File: src/rtl/hash_sequencer_pkg.sv
// Shared constants, state encoding and length saturation for the hash sequencer.
package hash_pkg;

  localparam int unsigned MAX_BYTES = 8;
  localparam logic [31:0] IV = 32'h811C9DC5;
  localparam logic [31:0] K  = 32'h9E3779B9;

  typedef enum logic [1:0] {
    IDLE   = 2'd0,
    ABSORB = 2'd1,
    FINAL  = 2'd2,
    DONE   = 2'd3
  } state_t;

  // Byte counts above MAX_BYTES clamp to MAX_BYTES.
  function automatic logic [3:0] sat_len(input logic [3:0] len);
    return (len > 4'(MAX_BYTES)) ? 4'(MAX_BYTES) : len;
  endfunction

endpackage

File: src/rtl/hash_sequencer_if.sv
// Message-in / hash-out handshake bundle for hash_sequencer.
interface hash_sequencer_if;

  logic        in_valid;
  logic        in_ready;
  logic [63:0] data;
  logic [3:0]  data_len;
  logic        out_valid;
  logic        out_ready;
  logic [31:0] hash;
  logic        busy;

  modport slave (
    input  in_valid, data, data_len, out_ready,
    output in_ready, out_valid, hash, busy
  );

  modport master (
    output in_valid, data, data_len, out_ready,
    input  in_ready, out_valid, hash, busy
  );

endinterface

File: src/rtl/hash_sequencer_round.sv
// One hash round: xor byte into state, rotate left by ROT, add K.
module hash_round
  import hash_pkg::*;
#(
  parameter int unsigned ROT = 5
) (
  input  logic [31:0] h_in,
  input  logic [7:0]  b_in,
  output logic [31:0] h_out
);

  logic [31:0] mixed;
  logic [31:0] rotated;

  assign mixed   = h_in ^ {24'h0, b_in};
  assign rotated = {mixed[31-ROT:0], mixed[31:32-ROT]};
  assign h_out   = rotated + K;

endmodule

File: src/rtl/hash_sequencer.sv
// Sequences hash_round over up to 8 message bytes plus FINAL_ROUNDS length-keyed rounds.
module hash_sequencer
  import hash_pkg::*;
#(
  parameter int unsigned FINAL_ROUNDS = 2,
  parameter int unsigned ROT          = 5
) (
  input  logic             clk,
  input  logic             reset,
  hash_sequencer_if.slave  bus
);

  state_t      state_q;
  logic [63:0] msg_q;
  logic [3:0]  len_q;
  logic [31:0] h_q;
  logic [2:0]  idx_q;
  logic [2:0]  fr_q;
  logic        out_valid_q;

  logic [3:0]  in_len;
  logic [7:0]  round_b;
  logic [31:0] h_next;
  logic        last_byte;
  logic        last_round;

  assign in_len     = sat_len(bus.data_len);
  assign last_byte  = ({1'b0, idx_q} == (len_q - 4'd1));
  assign last_round = (fr_q == 3'(FINAL_ROUNDS - 1));

  // The same round instance serves message bytes and length-keyed finalization.
  assign round_b = (state_q == FINAL) ? {4'h0, len_q} : msg_q[{idx_q, 3'b000} +: 8];

  hash_round #(.ROT(ROT)) u_round (
    .h_in  (h_q),
    .b_in  (round_b),
    .h_out (h_next)
  );

  assign bus.in_ready  = (state_q == IDLE);
  assign bus.busy      = (state_q != IDLE);
  assign bus.out_valid = out_valid_q;
  assign bus.hash      = h_q;

  always_ff @(posedge clk) begin
    if (reset) begin
      state_q     <= IDLE;
      msg_q       <= '0;
      len_q       <= '0;
      h_q         <= IV;
      idx_q       <= '0;
      fr_q        <= '0;
      out_valid_q <= 1'b0;
    end else begin
      case (state_q)
        IDLE: begin
          if (bus.in_valid) begin
            msg_q   <= bus.data;
            len_q   <= in_len;
            h_q     <= IV;
            idx_q   <= '0;
            fr_q    <= '0;
            state_q <= (in_len == 4'd0) ? FINAL : ABSORB;
          end
        end
        ABSORB: begin
          h_q <= h_next;
          // idx holds at the last byte rather than wrapping.
          if (last_byte) begin
            state_q <= FINAL;
          end else begin
            idx_q <= idx_q + 3'd1;
          end
        end
        FINAL: begin
          h_q  <= h_next;
          fr_q <= fr_q + 3'd1;
          if (last_round) begin
            state_q     <= DONE;
            out_valid_q <= 1'b1;
          end
        end
        DONE: begin
          if (bus.out_ready) begin
            state_q     <= IDLE;
            out_valid_q <= 1'b0;
          end
        end
        default: begin
          state_q     <= IDLE;
          out_valid_q <= 1'b0;
        end
      endcase
    end
  end

endmodule

File: src/flat_wrapper.sv
// flat-port wrapper written by rule: the top's interface ports become plain ports
module hash_sequencer_flat import hash_pkg::*;
#(
  parameter int unsigned FINAL_ROUNDS = 2,
  parameter int unsigned ROT          = 5
)
  (clk, reset, bus_in_valid, bus_data, bus_data_len, bus_out_ready, bus_in_ready, bus_out_valid, bus_hash, bus_busy);
  hash_sequencer_if bus_i ();
  input  logic clk;
  input  logic reset;
  input wire logic [$bits(bus_i.in_valid)-1:0] bus_in_valid;
  input wire logic [$bits(bus_i.data)-1:0] bus_data;
  input wire logic [$bits(bus_i.data_len)-1:0] bus_data_len;
  input wire logic [$bits(bus_i.out_ready)-1:0] bus_out_ready;
  output wire logic [$bits(bus_i.in_ready)-1:0] bus_in_ready;
  output wire logic [$bits(bus_i.out_valid)-1:0] bus_out_valid;
  output wire logic [$bits(bus_i.hash)-1:0] bus_hash;
  output wire logic [$bits(bus_i.busy)-1:0] bus_busy;
  assign bus_i.in_valid = bus_in_valid;
  assign bus_i.data = bus_data;
  assign bus_i.data_len = bus_data_len;
  assign bus_i.out_ready = bus_out_ready;
  assign bus_in_ready = bus_i.in_ready;
  assign bus_out_valid = bus_i.out_valid;
  assign bus_hash = bus_i.hash;
  assign bus_busy = bus_i.busy;
  hash_sequencer #(.FINAL_ROUNDS(FINAL_ROUNDS), .ROT(ROT)) u_core (.clk(clk), .reset(reset), .bus(bus_i));
endmodule
File: config.mk
export PLATFORM = ihp-sg13g2
export DESIGN_NAME = hash_sequencer_flat
export DESIGN_NICKNAME = d
export VERILOG_FILES = /design/src/rtl/hash_sequencer_pkg.sv /design/src/rtl/hash_sequencer_if.sv /design/src/rtl/hash_sequencer_round.sv /design/src/rtl/hash_sequencer.sv /design/src/flat_wrapper.sv
export SDC_FILE = /design/constraint.sdc
export NUM_CORES = 1
export LEC_CHECK = 0
export ABC_AREA = 1
export ABC_CLOCK_PERIOD_IN_PS = 2310
export BUFFER_PORTS_ARGS = -buffer_cell sg13g2_buf_1
export CAP_MARGIN = 10
export CORE_UTILIZATION = 58
export CTS_BUF_LIST = sg13g2_buf_4
export DETAILED_ROUTE_END_ITERATION = 12
export PLACE_DENSITY_LB_ADDON = 0.12
export SYNTH_ARGS = -nofsm -noshare
export SYNTH_HDL_FRONTEND = slang
export SYNTH_SLANG_ARGS = --single-unit
File: constraint.sdc
create_clock -name clk -period 2.31 [get_ports clk]
set_clock_uncertainty 0.2 [all_clocks]
set_input_delay 0.462 -clock clk [delete_from_list [all_inputs] [get_ports clk]]
set_output_delay 0.462 -clock clk [all_outputs]
set_load 0.02 [all_outputs]
==> metrics.csv, run 1 <==
stage;metric;value;unit
grt;first-pass GRT wire length;36600;um
clock_network;CTS Hold Bufs;0;
grt;GRT Util Overall;10.61;%
clock_network;CTS buffer count;17;
clock_network;CTS root buf;buf_4;
synth;post-synthesis xor/xnor area fraction;2.120;%
setup_path;crit path kind;flip-flop to flip-flop;
synth;top-area cell type share of the netlist area;48.74;%
placement;placed insts;998;
clock_network;Clk Latency, worst-skew pair;290;ps
power_and_ir_drop;VDD IR max;8257;uV
synth;Yosys top cell by area;dfrbpq_1;
timing;Fmax;437.0;MHz
power_and_ir_drop;power per cell area;494.6;mW/mm2
setup_path;CP max FO;7;
synth;ys flop type;dfrbpq_1;
synth;Syn Area/Cell;14.36;um2
timing;count of pins over their slew limit;0;
clock_network;H-tree levels;4;
synth;YS warnings;1;
drt;DRC;0;
drt;DR vias;5881;
synth;Cell Area, Synth;0.01096;mm2
clock_network;Longest Clk Path Bufs;2;
finish;Final nets;1117;
synth;simple-gate share of the synthesized area;17.39;%
clock_network;Clock transition at path regs;60;ps
synth;largest family of logic cells by synthesized area;compound AO/OA/AOI/OAI gates;
floorplan;Die Y-Extent;172.4;um
finish;Post-Route Utilization;72.36;%
floorplan;Die X;172.4;um
timing;Worst slew margin;88.28;%
setup_path;CP Capture Type;flip-flop;
finish;share of layout cells above drive strength 1;7.075;%
grt;total grt overflow;0;
drt;initial DRC count;310;
synth;Yosys cell types;36;
synth;synth top area cells;dfrbpq_1 (49%), a21oi_1 (11%), o21ai_1 (9.4%);
floorplan;die area;0.02973;mm2
power_and_ir_drop;P_leak;0.3636;uW
floorplan;core area;0.01810;mm2
placement;GPL Wtd Cong;0.5031;
drt;Pre-antenna DRT Iters;5;
synth;Cells after Synth;763;
drt;vias per inst;5.622;
synth;Post-synth top cells;a21oi_1 (133), o21ai_1 (113), dfrbpq_1 (109);
run;max cap viols;0;
grt;initial antenna violation count;0;
timing;Hold WS;101.9;ps
synth;sequential fraction of the synthesis area;48.74;%
run_status;failing checks;fanout limit;
grt;largest net degree at the start of global routing;17;
floorplan;n_taps;0;
grt;vias in the first global route;5730;
drt;DR WL/cell;22.49;um
worst_hold_path;hold crit path type;flip-flop to flip-flop;
timing;fin crit period;2289;ps
synth;post-synthesis compound-gate area fraction;21.89;%
placement;detailed placement HPWL;18780;um
setup_path;CP Launch Type;flip-flop;
synth;cell with the most instances after synthesis;a21oi_1;
finish;final non-filler cell total;1046;
finish;ant diodes;0;
timing;worst slew pin tran;293.8;ps
clock_network;CTS tree;done;
clock_network;clock net sink count;109;
setup_path;Arr. time, crit path;2270;ps
finish;area grow syn2layout;19.54;%
placement;IO Port Bufs;106;
timing;fin crit share;99.07;%
setup_path;CP required;2290;ps
drt;Detail Route Antenna Nets;0;
timing;max-fanout violation count;1;
floorplan;IO Count;107;
timing;RSZ-0062 raised after global routing;yes;
timing;Final setup viols;0;
synth;fraction of synthesized area in multiplexers;0;%
timing;Hold Vio Cnt, Final;0;
floorplan;initial core utilization;60.53;%
drt;WL final;23520;um
floorplan;Rows;35;
synth;flops & latches, synth;109;
run_status;run status;complete, but fails checks;
-- critical path: stages (launching register included) --
cell and delay [ps]:
dfrbpq_2 250, inv_4 60, buf_8 80, nor2_2 50, nor3_1 40, nor2_1 60, nand3_1 160, nand3_1 100
nand3_1 140, nand2_2 60, nand3_1 130, nand3_1 110, buf_1 90, nand3_1 130, nand2_1 80, nand2_2 110
buf_1 100, nand4_1 40, nand3_1 80, nand2_1 50, nand2_1 50
-- worst paths after layout --
| kind | startpoint | endpoint | slack [ps] | cells after the start |
|---|---|---|---|---|
| hold reg to reg | u_core.msg_q[51] | u_core.msg_q[51] | 100 | 2 |
| hold / removal | u_core.msg_q[51] | u_core.msg_q[51] | 100 | 2 |
| setup reg to reg | u_core.idx_q[2] | u_core.bus.hash[31] | 20 | 20 |
| setup / recovery | u_core.idx_q[2] | u_core.bus.hash[31] | 20 | 20 |
-- sequential cells by signal, indices dropped and copies added, names as in the netlist --
| signal | flops |
|---|---|
| u_core.fr_q | 3 |
| u_core.len_q | 4 |
| u_core.bus.hash | 32 |
| u_core.idx_q | 3 |
| u_core.msg_q | 64 |
| u_core.bus.out_valid | 1 |
| u_core.state_q | 2 |
-- area by class of cell --
type,instances,area (um2)
flip-flops and latches,109,5345
fillers,908,5002
multi-input cells,502,4581
repair buffers,200,1520
tie cells,109,791.1
inverters,106,595.1
clock buffers,17,246.8
clock inverters,3,16.33
-- repair_timing --
item / 4_1_cts / 5_1_grt
setup endpoints to repair: 10 / 19
pin swaps: 2 / 9
endpoints found under the hold margin: 0 / 0
setup buffers: 3 / 26
cloned: 0 / 0
resized for setup: 6 / 21
-- per-layer routing --
layer   vias to the layer above  GRT usage, %  wire [um]  part of all wire (%)
Metal3                      246         16.54      10160                    43
Metal2                     2576         26.86      12120                    52
Metal5                        -             0         17                 0.072
Metal4                        2        0.1070       1216                   5.2
Metal1                     3057             -          -                     -
-- placed cells by master, fill, tap and decap left out --
cell      count
a21o_1        2
a21oi_1     130
a21oi_2       8
a221oi_1      1
a22oi_1       5
and2_1        3
and3_1        1
buf_1       189
buf_2         7
buf_4        18
buf_8         3
dfrbpq_1    106
dfrbpq_2      3
inv_1       105
inv_2         1
inv_4         3
nand2_1     101
nand2_2      22
nand2b_1      8
nand2b_2      2
nand3_1      29
nand3b_1      2
nand4_1       7
nor2_1       27
nor2_2        6
nor2b_1       2
nor3_1       10
nor3_2        1
nor4_1        3
o21ai_1     113
or2_1         1
or3_1         1
or4_1         1
tiehi       109
xnor2_1      12
xor2_1        4
-- logic make-up after synthesis --
logic type,Yosys count
compound gates,259
simple gates,227
buf+inv,151
flops,109
xor+xnor,16
other cells,1
-- through the flow --
stage / worst slack [ps] / power (uW) / TNS [ps] / cell area (um2)
finish: 21.45 / 6477 / 0 / 13100
global route: -141.0 / 6864 / -1636 / 13100
CTS: 4.729 / 6363 / 0 / 12820
detailed placement: -50.65 / 5683 / -152.9 / 12520
global placement: 127.7 / 5585 / 0 / 12520
floorplan: 342.8 / 5052 / 0 / 11740
-- power by group --
group          switching (uW)  internal [uW]
logic                    1440            794
registers                 293           3270
clock network             403            274
total                    2140           4340
(Power assumes the default switching activity.)
==> run 2, diff against run 1 <==
- REMOVE_ABC_BUFFERS: unset -> 1
- SYNTH_HIERARCHICAL: unset -> 1
==> run 2 against run 1 <==
Worst setup slack got worse by 230 ps. Cell area barely moved. Final cell count about the same. Synthesized cell count down 4.2%. The flow finishes with violations (fanout limit, setup timing).
==> metrics.csv, run 2 <==
stage;metric;value;unit
timing;worst slew pin tran;225.5;ps
clock_network;clock net sink count;109;
timing;RSZ-0062 raised after global routing;yes;
power_and_ir_drop;Comb pwr share;39.1;%
drt;WL final;22380;um
finish;max reg flops;64;
synth;Yosys top cell by area;dfrbpq_1;
drt;Detail Route Antenna Nets;0;
setup_path;CP max FO;5;
synth;synth top area cells;dfrbpq_1 (49%), a21oi_1 (9.6%), o21ai_1 (9.2%);
setup_path;CP required;2290;ps
synth;Syn Area/Cell;14.78;um2
timing;fin crit share;109.2;%
finish;commonest cells after routing, fill and taps aside;buf_1 (208), a21oi_1 (112), o21ai_1 (109), tiehi (109), dfrbpq_1 (107);
clock_network;Clock transition at path regs;50;ps
grt;largest net degree at the start of global routing;17;
timing;Hold Vio Cnt, Final;0;
setup_path;r2r endpoint;u_core/bus.hash[24];
synth;Yosys cell types;27;
drt;DR vias;5843;
run_status;run status;complete, but fails checks;
setup_path;CP Capture Point;u_core/bus.hash[24];
synth;Cell Area, Synth;0.01080;mm2
drt;routed length on Metal3;9475;um
finish;fillcell total;867;
synth;sequential fraction of the synthesis area;49.44;%
floorplan;core area;0.01797;mm2
clock_network;CTS tree;done;
finish;Reg with most FFs;u_core/msg_q;
power_and_ir_drop;VDD IR max;8015;uV
power_and_ir_drop;Sw Pwr;2271;uW
floorplan;Rows;35;
synth;flops & latches, synth;109;
drt;DRC;0;
setup_path;crit path kind;flip-flop to flip-flop;
drt;initial DRC count;329;
floorplan;die area;0.02940;mm2
grt;vias in the first global route;5737;
clock_network;Clk Latency, worst-skew pair;300;ps
setup_path;worst r2r src;u_core/idx_q[0];
timing;Worst slew margin;91.01;%
power_and_ir_drop;power per cell area;530.7;mW/mm2
placement;IO Port Bufs;106;
timing;Fmax;396.4;MHz
synth;Post-synth top cells;a21oi_1 (114), dfrbpq_1 (109), o21ai_1 (109);
timing;max-fanout violation count;1;
finish;ant diodes;0;
clock_network;Longest Clk Path Bufs;2;
run_status;failing checks;fanout limit, setup timing;
placement;Place WS;-106.0;ps
synth;Cells after Synth;731;
timing;Hold WS;99.88;ps
synth;top-area cell type share of the netlist area;49.44;%
run;max cap viols;0;
timing;fin crit period;2522;ps
drt;Metal2 WL;11800;um
drt;DR WL/cell;21.41;um
finish;area grow syn2layout;21.18;%
clock_network;CTS buffer count;17;
synth;cell with the most instances after synthesis;a21oi_1;
floorplan;n_taps;0;
finish;Final nets;1116;
drt;Pre-antenna DRT Iters;5;
placement;detailed placement HPWL;17950;um
grt;initial antenna violation count;0;
clock_network;H-tree levels;4;
setup_path;R2R depth;22;
floorplan;Die X;171.5;um
setup_path;CP Capture Type;flip-flop;
grt;GRT Util Overall;10.52;%
finish;commonest non-fill, non-tap cell in the layout;buf_1;
placement;GPL Wtd Cong;0.5123;
finish;share of layout cells above drive strength 1;6.411;%
power_and_ir_drop;P_leak;0.3648;uW
floorplan;IO Count;107;
floorplan;Die Y-Extent;171.5;um
worst_hold_path;worst hold path startpoint;u_core/msg_q[45];
synth;ys flop type;dfrbpq_1;
synth;YS warnings;5;
power_and_ir_drop;internal power;4675;uW
worst_hold_path;hold crit path type;flip-flop to flip-flop;
drt;Metal4 wire length;1091;um
timing;Final setup viols;15;
floorplan;initial core utilization;60.10;%
power_and_ir_drop;clock power share;9.6;%
setup_path;Arr. time, crit path;2500;ps
drt;vias per inst;5.591;
power_and_ir_drop;sequential share of power;51.3;%
grt;total grt overflow;0;
timing;slack of the critical path;-212.4;ps
timing;count of pins over their slew limit;0;
setup_path;r2r setup slk;-210;ps
power_and_ir_drop;sw frac;32.70;%
setup_path;crit path from;u_core/idx_q[0];
clock_network;CTS root buf;buf_4;
grt;first-pass GRT wire length;36030;um
setup_path;CP Launch Type;flip-flop;
-- run 2: power by group through the flow --
stage / Clock (uW) / Combinational (uW) / Sequential, uW
finish: 668 / 2710 / 3560
global route: 747 / 2990 / 3610
CTS: 684 / 2590 / 3570
detailed placement: 0 / 2410 / 3600
global placement: 0 / 2320 / 3590
floorplan: 0 / 1460 / 3650
-- run 2: cells by family (layout without fill, tap and decap cells) --
group | Yosys count | count (layout) | synth area share, %
AO/OA/AOI/OAI | 233 | 233 | 19.82
AND/OR/NAND/NOR | 214 | 214 | 16.43
buffers and inverters | 146 | 352 | 10.48
flip-flops | 109 | 109 | 49.44
XOR/XNOR | 28 | 28 | 3.763
other | 1 | 109 | 0.06719
-- run 2: final cells by class --
type	instances	area, um2	share of cell area [%]
sequential	109	5343	40.82
clock buffer	17	246.8	1.885
tie	109	791.1	6.044
inverter	99	562.5	4.297
multi-input combinational	475	4344	33.19
timing repair buffer	233	1785	13.64
clock inverter	3	16.33	0.1248
-- run 2: worst min path at each step --
stage	end	slack, ps	cells past startpoint
detailed placement	u_core/msg_q[45]	80	2
global route	u_core/msg_q[19]	100	3
floorplan	u_core/msg_q[11]	70	2
global placement	u_core/msg_q[47]	80	2
finish	u_core/msg_q[45]	100	2
CTS	u_core/msg_q[45]	100	2
-- run 2: what timing repair did --
item | in CTS | in global routing
gates resized for setup | 6 | 15
setup endpoints to repair | 11 | 17
setup buffers | 32 | 7
pin swaps | 14 | 16
hold buffers | 0 | 0
-- run 2: metrics by stage --
step	setup TNS, ps	cells	power (uW)	util, %	instance area, um2
floorplan	-27610	792	5112	-	11020
global placement	0	993	5911	69.68	12520
detailed placement	-669.0	993	6003	69.68	12520
CTS	-236.8	1045	6834	72.61	13050
global route	-4956	1045	7351	72.83	13090
finish	-2327	1045	6947	72.83	13090
-- run 2: critical path: stages (launching register included) --
cell,delay (ps)
dfrbpq_2,230
buf_8,90
o21ai_1,140
nand3_1,130
nand3_1,70
o21ai_1,70
xnor2_1,100
buf_1,100
nand3_1,110
nand2_2,60
nand3_1,110
nand3_1,80
nand4_1,160
nand2_2,60
nand3_1,110
nand2_2,50
nand2_2,60
buf_1,70
buf_2,90
a21oi_1,90
nor2b_2,50
o21ai_1,90
nand3_1,70
-- run 2: routing by layer --
| layer | vias to the layer above | track usage, % | share of wire (%) |
|---|---|---|---|
| Metal1 | 3020 | - | - |
| Metal2 | 2601 | 27.42 | 53 |
| Metal3 | 218 | 15.78 | 42 |
| Metal4 | 4 | 0.1083 | 4.9 |
| Metal5 | - | 0 | 0.040 |
